--- config.mk ---
export PLATFORM = ihp-sg13g2
export DESIGN_NAME = arb4
export DESIGN_NICKNAME = d
export VERILOG_FILES = /design/src/rtl/arb4.sv
export SDC_FILE = /design/constraint.sdc
export NUM_CORES = 1
export LEC_CHECK = 0
export BUFFER_PORTS_ARGS = -buffer_cell sg13g2_buf_2
export CORE_AREA = 24 24 87 90
export CTS_CLUSTER_DIAMETER = 200
export DETAILED_ROUTE_END_ITERATION = 8
export DIE_AREA = 0 0 111 114
export GPL_ROUTABILITY_DRIVEN = 1
export PLACE_DENSITY_LB_ADDON = 0.2
export SLEW_MARGIN = 20
export SYNTH_ARGS = -nofsm -noshare
export SYNTH_HDL_FRONTEND = slang
export SYNTH_SLANG_ARGS = --single-unit
--- constraint.sdc ---
create_clock -name i_clk -period 1.4 [get_ports i_clk]
set_clock_uncertainty 0.1 [all_clocks]
set_input_delay 0.21 -clock i_clk [delete_from_list [all_inputs] [get_ports i_clk]]
set_output_delay 0.21 -clock i_clk [all_outputs]
set_load 0.01 [all_outputs]
--- src/rtl/arb4.sv ---
// arb4: four-way round-robin bus arbiter.
//
// Owns the select side of a shared 4:1 request mux and the 1:4 response demux
// between up to four bus initiators and a single shared target port.
//
// Parameters
//   WIDTH    width of the response data path
// Ports
//   i_clk    clock, all state changes on the rising edge
//   i_rst    synchronous active-high reset
//   i_req    per-initiator request, held until the matching o_ack bit
//   i_ack    shared target completion, single-cycle pulse
//   i_rdata  shared target read data, valid with i_ack
//   o_sel    registered index of the current owner (request mux select)
//   o_gnt    registered one-hot grant, zero when idle
//   o_busy   registered, high while a grant is active
//   o_ack    one-hot completion to the owner, combinational with i_ack
//   o_rdata  i_rdata while busy, else zero
module arb4 #(
  parameter int unsigned WIDTH = 32
) (
  input  logic             i_clk,
  input  logic             i_rst,
  input  logic [3:0]       i_req,
  input  logic             i_ack,
  input  logic [WIDTH-1:0] i_rdata,
  output logic [1:0]       o_sel,
  output logic [3:0]       o_gnt,
  output logic             o_busy,
  output logic [3:0]       o_ack,
  output logic [WIDTH-1:0] o_rdata
);

  typedef enum logic [0:0] {StIdle, StGrant} state_e;

  state_e     state_q;
  logic [1:0] sel_q;
  logic [3:0] gnt_q;
  logic       busy_q;
  logic [1:0] last_q;
  logic [1:0] winner;
  logic       found;

  // Round-robin scan starting just after the most recent owner; the
  // 2-bit sum wraps so the previous owner is examined last.
  always_comb begin
    winner = last_q + 2'd1;
    found  = 1'b0;
    for (int unsigned i = 1; i <= 4; i++) begin
      if (!found && i_req[last_q + 2'(i)]) begin
        winner = last_q + 2'(i);
        found  = 1'b1;
      end
    end
  end

  always_ff @(posedge i_clk) begin
    if (i_rst) begin
      state_q <= StIdle;
      sel_q   <= 2'd0;
      gnt_q   <= 4'b0000;
      busy_q  <= 1'b0;
      last_q  <= 2'd3;  // initiator 0 wins first after reset
    end else begin
      case (state_q)
        StIdle: begin
          // i_ack seen here has no owner and is dropped.
          if (|i_req) begin
            state_q <= StGrant;
            sel_q   <= winner;
            gnt_q   <= 4'b0001 << winner;
            busy_q  <= 1'b1;
          end
        end
        StGrant: begin
          // Completion and abort both release; sel_q is left unchanged so the
          // mux select stays stable through the release edge.
          if (i_ack || !i_req[sel_q]) begin
            state_q <= StIdle;
            gnt_q   <= 4'b0000;
            busy_q  <= 1'b0;
            last_q  <= sel_q;
          end
        end
        default: begin
          state_q <= StIdle;
        end
      endcase
    end
  end

  assign o_sel   = sel_q;
  assign o_gnt   = gnt_q;
  assign o_busy  = busy_q;
  assign o_ack   = {4{i_ack}} & gnt_q;
  assign o_rdata = busy_q ? i_rdata : '0;

endmodule

Word-level counts from Yosys, hierarchy flattened:

Cells that the tools add are included.

* flip-flop bits (word level): 10
* logic and storage cells: 56
* latch bits: 0
* bits in writable memories: 0
* ROM bits: 0
* memories: 0
* bits of input ports: 39
* output and inout bits: 43

* $add $sub $neg: 3
* $mul: 0
* shift operators: 1
* divide/modulo/power cells: 0
* order comparisons: 5
* equality and inequality tests: 2
* bitwise operators: 2
* reduce and logical (&&, ||, !) cells: 12
* muxes and demuxes: 26

Operators with widths (count)
* $mux 32: 1
* $lt 2x3->1 const B: 5
* $mux 1: 12
* $bmux 1 s2: 5
* $mux 4: 2
* $pmux 4 s2: 1
* $mux 2: 3
* $reduce_and 2->1: 3
* $add 2x2->2 const B: 2
* $and 4x4->4: 1
* $logic_not 1->1: 4
* $pmux 1 s2: 2
* $reduce_or 4->1: 1
* $shl 1x2->4 const A: 1
* $logic_and 1x1->1: 3
* $add 2x1->2 const B: 1
* $ne 2x1->1 const B: 1
* $ne 2x2->1 const B: 1
* $logic_or 1x1->1: 1
* $not 1->1: 1

Depth between registers and ports, before layout:

Gate-level depths: netlist of the first run.

* depth after elaboration: 16
* gate-level depth with buffers: 5
* mapped depth without buffers: 5

Worst setup path after synthesis of the first run:

OpenSTA, ideal clock, no wires.

* path type: reg-to-reg
* from: reg last_q[0]
* to: reg gnt_q[2] (netlist: o_gnt[2])
* buffers on the path: 0
* cell stages (with the launch flop): 6
* setup time: 0.124 ns
* clock period less this slack: 1.025 ns
* setup slack: 0.375 ns
* data required time: 1.176 ns
* arrival: 0.801 ns
* cells stage by stage: dfrbpq_1 > inv_4 > a221oi_1 > o21ai_1 > or4_1 > a21oi_2

* longest elaborated chain between the ends: 16
* elaborated cells between the ends (all ways): 26
* those cells by class: add/sub (3); shift (1); mux (16); reduce/logical (6)

RTL lines
* start, declared: line 40 `logic [1:0] last_q;`
* start signal, assigned: line 82 `last_q <= sel_q;`
* $add 2x1->2: line 47, 50, 51
* $bmux 1 s2: line 50 `if (!found && i_req[last_q + 2'(i)]) begin`
* $mux 1 (implied by the code): line 50
* $mux 1: line 50
* $logic_not 1->1: line 50
* $logic_and 1x1->1: line 50
* $mux 1: line 50
* $logic_not 1->1: line 50
* $logic_and 1x1->1: line 50
* $mux 1: line 50
* $logic_not 1->1: line 50
* $logic_and 1x1->1: line 50
* $mux 2 (*): line 50
* $shl 1x2->4 (*): line 71 `gnt_q <= 4'b0001 << winner;`
* $mux 4 (*): line 68 `if (|i_req) begin`
* $pmux 4 s2 (*): line 65 `case (state_q)`
* end signal, assigned: line 71
* end, declared: line 38 `logic [3:0] gnt_q;`

Every way passes the cells marked *; elsewhere a longest branch is shown, timed or not. The select of a mux whose other input is x is not followed.
A chain may end at the register's enable or synchronous reset.

Worst setup path after layout of the first run:

Ends and elaborated chain as after synthesis.

==> results of run 1 <==
## metal layers
layer   track usage, %  vias to the layer above  routed length (um)
Metal5               0                        -                   0
Metal4               0                        0                  37
Metal3            6.96                        9                1900
Metal2            16.2                      443                3220
Metal1               -                      526                   -
## report_power, final
| part | internal (W) | switching, W |
|---|---|---|
| registers | 0.000418 | 0.0000226 |
| logic | 0.000140 | 0.000127 |
| clock network | 0.0000426 | 0.0000575 |
| total | 0.000600 | 0.000207 |
## worst reg2reg max path: stages (launching register included)
cell and delay [ns]:
dfrbpq_1 0.27, inv_4 0.05, a221oi_1 0.16, o21ai_1 0.18
or4_1 0.23, a21oi_2 0.07
## layout by cell type (no fill, tap or decap)
master	n
and3_1	1
nor2_1	7
a21oi_2	1
tiehi	10
mux4_1	1
or4_1	1
o21ai_1	5
nor2b_2	3
inv_4	1
nand3_1	2
a21oi_1	7
nand2b_1	2
nor2b_1	1
and2_1	36
a21o_2	1
nor3_1	5
nor4_2	1
dfrbpq_1	10
inv_1	3
nand2_1	4
buf_1	6
nand3b_1	2
buf_2	84
a221oi_1	2
xor2_1	1
## layout make-up
type / count / area (sq um) / area share (%)
flip-flops and latches: 10 / 490 / 22.0
inverters: 4 / 27.2 / 1.22
repair buffers: 87 / 778 / 35.0
tie cells: 10 / 72.6 / 3.26
multi-input cells: 83 / 829 / 37.3
clock buffers: 3 / 27.2 / 1.22
## flip-flops by register name (all words and copies together), names as in the netlist
name and count:
o_busy 1, last_q 2, o_sel 2, state_q 1
o_gnt 4
## Yosys cell counts
master    count
dfrbpq_1     10
a21o_2        1
nor2b_2       3
nor3_1        5
or4_1         1
buf_1         5
mux4_1        1
nand3b_1      2
and2_1       36
nand3_1       2
nor2_1        7
o21ai_1       5
inv_1         3
a221oi_1      2
nand2b_1      2
inv_4         1
nand2_1       4
tiehi         1
and3_1        1
nor4_2        1
xor2_1        1
a21oi_2       1
a21oi_1       7
nor2b_1       1
## final timing paths
path,from,end,cells past startpoint
hold / removal,i_rst,o_sel[1],2
setup reg to reg,last_q[0],o_gnt[2],5
setup / recovery,last_q[0],o_gnt[2],5
hold reg to reg,o_gnt[0],o_gnt[0],2
## through the flow
step / setup slack, ns / std cells
detailed placement: 0.220 / 194
finish: 0.237 / 197
global route: 0.175 / 197
floorplan: 0.375 / 112
global placement: 0.286 / 194
CTS: 0.239 / 197
## kinds of logic (layout without fill, tap and decap cells)
kind of cell,Yosys count,count (layout),share of synthesized area (%)
flops,10,10,35.2
xor+xnor,1,1,1.04
compound gates,16,16,12.0
simple gates,65,65,43.9
other cells,1,10,0.522
mux,1,1,2.74
buf+inv,9,94,4.57
==> impl_metrics.yaml, run 1 <==
die:
  row_count: 16
  core_sq_um: 3800
  die-height_um: 114
  nWellTaps: 0
  initial_core_util_pct: 36.5
  pin_count: 82
  dieArea_sq_um: 12700
  dieWidth_um: 111
placement:
  numPortBuffers: 81
  dp_hpwl_mm: 4.69
  place_area_sq_um: 2200
  gp_congestion: 0.626
timing:
  rsz0062_at_grt: "no"
  hold_ws_ns: 0.143
  period_needed_ns: 1.16
  finalCritPeriodShare_pct: 83.1
  finalHoldViolCount: 0
  final-max-slew-violation-count: 0
  max_slew_margin_pct: 90.1
  tns_ns: 0
  setup_violations: 0
  drv_fanout: 0
  max_freq_mhz: 860
  worst_pin_slew_ns: 0.249
routing:
  vias: 978
  via_per_inst: 4.96
  drtPass1Iterations: 4
  drc: 0
  routed_wl_mm: 5.16
  wire_per_inst_um: 26.2
  drt-initial-drc-count: 119
  ant_nets: 0
power_and_ir_drop:
  cellPowerDensity_nw_per_um2: 363
  p_total_w: 0.000808
  ir_drop_mv: 3.11
  p_leak_nw: 110
worst_setup_path:
  critical_path_arrival_ns: 1.10
  cp_slowest_cell: "dfrbpq_1"
  end_kind: "flop"
  crit_chain: "inv_4 > a221oi_1 > o21ai_1 > or4_1 > a21oi_2"
  start_kind: "flop"
  crit_type: "flop to flop"
  cp_top_family: "compound AO/OA/AOI/OAI gates"
  cp_data_required_time_ns: 1.34
  worstPathMaxFanout: 5
  slowest_delay_ns: 0.27
  cp_num_buf_inv: 1
  ff2ff_setup_slack_ns: 0.24
finish:
  drive_above_1_share_pct: 46.2
  syn_to_final_growth_pct: 60.1
  fillers: 229
  final_util_pct: 58.5
  n_antenna_cell: 0
  fin_nets: 238
  post-route-cell-area_sq_um: 2220
yosys:
  syn_inst: 103
  yosysTopAreaCell: "dfrbpq_1"
  synth_cell_types: 24
  yosys_register_bits: 10
  synthTopCellsByArea: "dfrbpq_1 (35%), and2_1 (23%), a21oi_1 (4.6%), nor2_1 (3.7%), nor3_1 (3.3%)"
  ys_seq_area_share_pct: 35.2
  syn_area_per_cell_sq_um: 13.5
  yosysWarnings: 1
  yosys.area.top_type_share_pct: 35.2
  syn_area_sq_um: 1390
global_route:
  grt_start_max_net_pins: 9
  grt_pass1_wl_mm: 7.21
  grt_pass1_vias: 948
  grt_usage_pct: 5.46
  antenna_found_initial: 0
  grt_overflow_total: 0
worst_hold_path:
  hp-class: "input pin to flop"
clock_tree:
  htree_levels: 1
  numCtsBuffers: 3
  cts_tree: "built"
  clkTransAtPathRegs_ns: 0.06
  cts.sinks: 10
  cts_setup_buffers: 0
  ctsHoldBuffers: 0
  root_buffer: "buf_2"
  cts_resized: 0
  clock_path_buffers: 2
  clkLatencyLatePin_ns: 0.16
run_status:
  status: "completed"
job:
  timing.max_cap.violations: 0
No activity file was read; power rests on OpenSTA's default activity.
==> inputs of run 2 (changes only) <==
==> constraint.sdc (replaced) <==
create_clock -name i_clk -period 1.1 [get_ports i_clk]
set_clock_uncertainty 0.1 [all_clocks]
set_input_delay 0.165 -clock i_clk [delete_from_list [all_inputs] [get_ports i_clk]]
set_output_delay 0.165 -clock i_clk [all_outputs]
set_load 0.01 [all_outputs]
==> run 2 against run 1 <==
Effect of this change: sequential cell count is the same; critical path depth stayed put; maximum frequency increased by 12%; highest routed layer unchanged; count of clock-buffer cells in the layout stayed put; first-iteration DRC count down 33%; total power grew 30%; die area unchanged; cell area grew 2.3%; via count up 1.1%; register-to-register slack got worse by 0.18 ns; critical path type unchanged; final cell count rose by 2.5%.
==> impl_metrics.yaml, run 2 (synthesized netlist as in run 1, its figures left out) <==
timing:
  finalCritPeriodShare_pct: 94.6
  tns_ns: 0
  worst_pin_slew_ns: 0.178
  finalHoldViolCount: 0
  setup_violations: 0
  max_slew_margin_pct: 92.9
  period_needed_ns: 1.04
  rsz0062_at_grt: "no"
  drv_fanout: 0
  final-max-slew-violation-count: 0
  max_freq_mhz: 961
worst_setup_path:
  cp_num_buf_inv: 1
  cp_slowest_cell: "dfrbpq_2"
  critical_path_arrival_ns: 0.99
  crit_type: "flop to flop"
  start_kind: "flop"
  cp_top_family: "compound AO/OA/AOI/OAI gates"
  crit_chain: "inv_4 > a221oi_1 > o21ai_1 > or4_1 > a21oi_2"
  end_kind: "flop"
  worstPathMaxFanout: 5
  cp_data_required_time_ns: 1.05
  slowest_delay_ns: 0.24
clock_tree:
  cts.sinks: 10
  htree_levels: 1
  ctsHoldBuffers: 0
  root_buffer: "buf_2"
  clkTransAtPathRegs_ns: 0.06
  numCtsBuffers: 3
  clock_path_buffers: 2
  clkLatencyLatePin_ns: 0.16
  cts_tree: "built"
placement:
  numPortBuffers: 81
  gp_congestion: 0.628
  place_area_sq_um: 2230
  dp_hpwl_mm: 4.79
routing:
  via_per_inst: 4.90
  wirelength_metal2_mm: 3.34
  ant_nets: 0
  vias: 989
  drc: 0
  wl_metal3_mm: 1.94
  drt-initial-drc-count: 80
  routed_wl_mm: 5.33
  dr_wl_metal4_um: 48
  wire_per_inst_um: 26.4
  drtPass1Iterations: 4
finish:
  drive_above_1_share_pct: 47.5
  layout_commonest_cell: "buf_2"
  post-route-cell-area_sq_um: 2280
  syn_to_final_growth_pct: 63.7
  n_antenna_cell: 0
  fin_nets: 243
  final_cell_mix: "buf_2 (86), and2_1 (36), tiehi (10)"
  final_util_pct: 59.8
  fillers: 216
  largest_reg_flops: 4
global_route:
  antenna_found_initial: 0
  grt_pass1_vias: 978
  grt_usage_pct: 5.50
  grt_pass1_wl_mm: 7.26
  grt_overflow_total: 0
  grt_start_max_net_pins: 9
worst_hold_path:
  hp-class: "input pin to flop"
die:
  initial_core_util_pct: 36.5
  dieArea_sq_um: 12700
  pin_count: 82
  core_sq_um: 3800
  row_count: 16
  nWellTaps: 0
  die-height_um: 114
  dieWidth_um: 111
power_and_ir_drop:
  cellPowerDensity_nw_per_um2: 462
  ir_drop_mv: 4.81
  p_leak_nw: 111
job:
  timing.max_cap.violations: 0
run_status:
  status: "completed"
## run 2: report_power, final
group	switching (W)	internal [W]
clock	0.0000804	0.0000545
combinational	0.000167	0.000189
sequential	0.0000276	0.000533
## run 2: final timing paths
kind | from | endpoint | slack (ns) | depth (start not counted)
setup / recovery | last_q[0] | o_gnt[2] | 0.06 | 5
hold / removal | i_rst | o_busy | 0.07 | 2
setup reg to reg | last_q[0] | o_gnt[2] | 0.06 | 5
hold reg to reg | o_gnt[0] | o_gnt[0] | 0.22 | 2
## run 2: area by class of cell
class / instances / area [sq um] / area share, %
flip-flops and latches: 10 / 494 / 21.7
clock buffers: 3 / 27.2 / 1.20
inverters: 4 / 27.2 / 1.20
multi-input cells: 83 / 829 / 36.4
repair buffers: 92 / 826 / 36.3
tie cells: 10 / 72.6 / 3.19
## run 2: layer usage
metal / global-route usage (%) / part of all wire (%)
Metal2: 16.1 / 63
Metal4: 0 / 0.90
Metal3: 7.13 / 36
Metal5: 0 / 0
## run 2: repair_timing
| item | in CTS | in global routing |
|---|---|---|
| endpoints found under the setup margin | 0 | 10 |
| setup buffers | 0 | 1 |
| resized for setup | 0 | 4 |
## run 2: per-stage QoR
stage                     hold WS, ns  setup WS, ns  cells  power [W]
after floorplan                 0.182        0.0748    112   0.000736
after global placement          0.198        0.0204    198   0.000913
after detailed placement        0.203       0.00124    198   0.000921
after CTS                      0.0521       0.00123    201    0.00105
after global routing           0.0601       0.00678    202    0.00111
final                          0.0659        0.0594    202    0.00105
==> inputs of run 3 (changes only) <==
--- a/config.mk
+++ b/config.mk
@@ -6,12 +6,14 @@
 export NUM_CORES = 1
 export LEC_CHECK = 0
 export BUFFER_PORTS_ARGS = -buffer_cell sg13g2_buf_2
-export CORE_AREA = 24 24 87 90
+export CELL_PAD_IN_SITES_DETAIL_PLACEMENT = 1
+export CELL_PAD_IN_SITES_GLOBAL_PLACEMENT = 1
+export CORE_MARGIN = 24
+export CORE_UTILIZATION = 26
 export CTS_CLUSTER_DIAMETER = 200
 export DETAILED_ROUTE_END_ITERATION = 8
-export DIE_AREA = 0 0 111 114
 export GPL_ROUTABILITY_DRIVEN = 1
-export PLACE_DENSITY_LB_ADDON = 0.2
+export PLACE_DENSITY_LB_ADDON = 0.1
 export SLEW_MARGIN = 20
 export SYNTH_ARGS = -nofsm -noshare
 export SYNTH_HDL_FRONTEND = slang
==> run 3 against run 2 <==
Effect of this change: final cell count up 5.0%; core utilization decreased by 12 points; cell area is 5.3% higher; sequential cell count stayed put; largest power group unchanged; combinational power up 14%; non-clock buffer count up 10.
==> impl_metrics.yaml, run 3 (synthesized netlist as in run 1, its figures left out) <==
routing:
  via_per_inst: 4.76
  drc: 0
  drtPass1Iterations: 4
  routed_wl_mm: 5.79
  drt-initial-drc-count: 58
  ant_nets: 0
  vias: 1010
  wire_per_inst_um: 27.3
finish:
  fin_nets: 253
  final_cell_mix: "buf_2 (82), and2_1 (36), buf_1 (17)"
  n_antenna_cell: 0
  post-route-cell-area_sq_um: 2400
  multiInputGateArea_sq_um: 829
  drive_above_1_share_pct: 46.2
  syn_to_final_growth_pct: 72.5
  layout_commonest_cell: "buf_2"
  seqCellArea_sq_um: 495
  fillers: 386
  largest_reg_flops: 4
worst_setup_path:
  critical_path_arrival_ns: 1.02
  slowest_delay_ns: 0.22
  cp_slowest_cell: "dfrbpq_2"
  cp_data_required_time_ns: 1.05
  cp_top_family: "simple AND/OR/NAND/NOR gates"
  reg2regPathDepth: 6
  crit_type: "flop to flop"
  worstPathMaxFanout: 5
  cp_num_buf_inv: 1
  crit_chain: "buf_1 > xor2_1 > o21ai_1 > and3_1 > or4_1 > a21oi_2"
  start_kind: "flop"
  reg2reg_to: "o_gnt[2]"
  r2r_start: "last_q[0]"
  ff2ff_setup_slack_ns: 0.03
  end_kind: "flop"
timing:
  finalHoldViolCount: 0
  max_freq_mhz: 934
  finalCritPeriodShare_pct: 97.3
  final-max-slew-violation-count: 0
  period_needed_ns: 1.07
  fin_ws_ns: 0.0295
  drv_fanout: 0
  setup_violations: 0
  rsz0062_at_grt: "yes"
  worst_pin_slew_ns: 0.182
  max_slew_margin_pct: 92.8
worst_hold_path:
  hp-class: "input pin to flop"
  min_path_cells: 2
  hp-start: "i_rst"
  holdPathEnd: "o_gnt[2]"
placement:
  pre_cts_slack_ns: 0.0111
  dp_hpwl_mm: 5.09
  place_area_sq_um: 2260
  gp_congestion: 0.624
  numPortBuffers: 81
global_route:
  grt_start_max_net_pins: 9
  antenna_found_initial: 0
  grt_pass1_wl_mm: 7.87
  grt_usage_pct: 5.10
  grt_pass1_vias: 1004
  grt_overflow_total: 0
power_and_ir_drop:
  p_leak_nw: 152
  ir_drop_mv: 6.59
  cellPowerDensity_nw_per_um2: 476
clock_tree:
  root_buffer: "buf_4"
  cts_tree: "built"
  clkTransAtPathRegs_ns: 0.04
  numCtsBuffers: 3
  cts.sinks: 10
  ctsHoldBuffers: 0
  clock_path_buffers: 2
  clkLatencyLatePin_ns: 0.16
  htree_levels: 1
die:
  die-height_um: 121
  initial_core_util_pct: 28.0
  row_count: 18
  core_sq_um: 4960
  dieArea_sq_um: 14700
  nWellTaps: 0
  dieWidth_um: 121
  pin_count: 82
job:
  timing.max_cap.violations: 0
run_status:
  status: "completed"
==> run 3: metal layers <==
metal	share of wire [%]	track usage, %	vias to the layer above	routed length (um)
Metal1	-	-	558	-
Metal2	41	10.7	437	2390
Metal3	57	9.78	15	3320
Metal4	1.3	0	0	78
Metal5	0	0	-	0
==> run 3: power by group <==
part	switching (W)	internal, W
logic	0.000182	0.000220
registers	0.0000276	0.000537
clock network	0.0000732	0.0000999
total	0.000283	0.000857
==> run 3: repair_timing <==
action,in CTS,in global routing
setup buffers,0,10
pin swaps,0,4
endpoints found under the hold margin,0,0
resized for setup,3,2
endpoints found under the setup margin,10,14
==> run 3: metrics by stage <==
stage          hold slack [ns]  TNS [ns]  power [W]  std cells  utilization, %
5_1_grt                 0.0759    -0.189    0.00121        212            48.3
2_1_floorplan            0.182         0   0.000736        112               -
6_report                0.0761         0    0.00114        212            48.3
3_3_place_gp             0.196         0   0.000934        199            45.4
3_5_place_dp             0.203         0   0.000946        199            45.4
4_1_cts                 0.0724         0    0.00113        202            46.7
==> run 3: worst max path at each step <==
stage	from	end	slack [ns]	cells after the start
floorplan	last_q[0]	o_gnt[2]	0.07	5
global placement	i_req[3]	o_gnt[3]	0.03	6
detailed placement	i_req[2]	o_gnt[0]	0.01	7
CTS	last_q[0]	o_gnt[0]	0.01	6
global route	last_q[0]	o_gnt[0]	-0.05	6
finish	last_q[0]	o_gnt[2]	0.03	6
==> run 3: area by class of cell <==
class,instances,share of cell area (%)
repair buffers,102,38.8
flip-flops and latches,10,20.7
tie cells,10,3.03
multi-input cells,83,34.6
clock buffers,3,1.82
inverters,4,1.14
==> run 3: worst reg2reg max path: cells and delay by family (launching register included) <==
| kind | cells | stage delay (ns) |
|---|---|---|
| compound gates | 2 | 0.13 |
| simple gates | 2 | 0.32 |
| xor+xnor | 1 | 0.11 |
| flops | 1 | 0.22 |
| buf+inv | 1 | 0.09 |
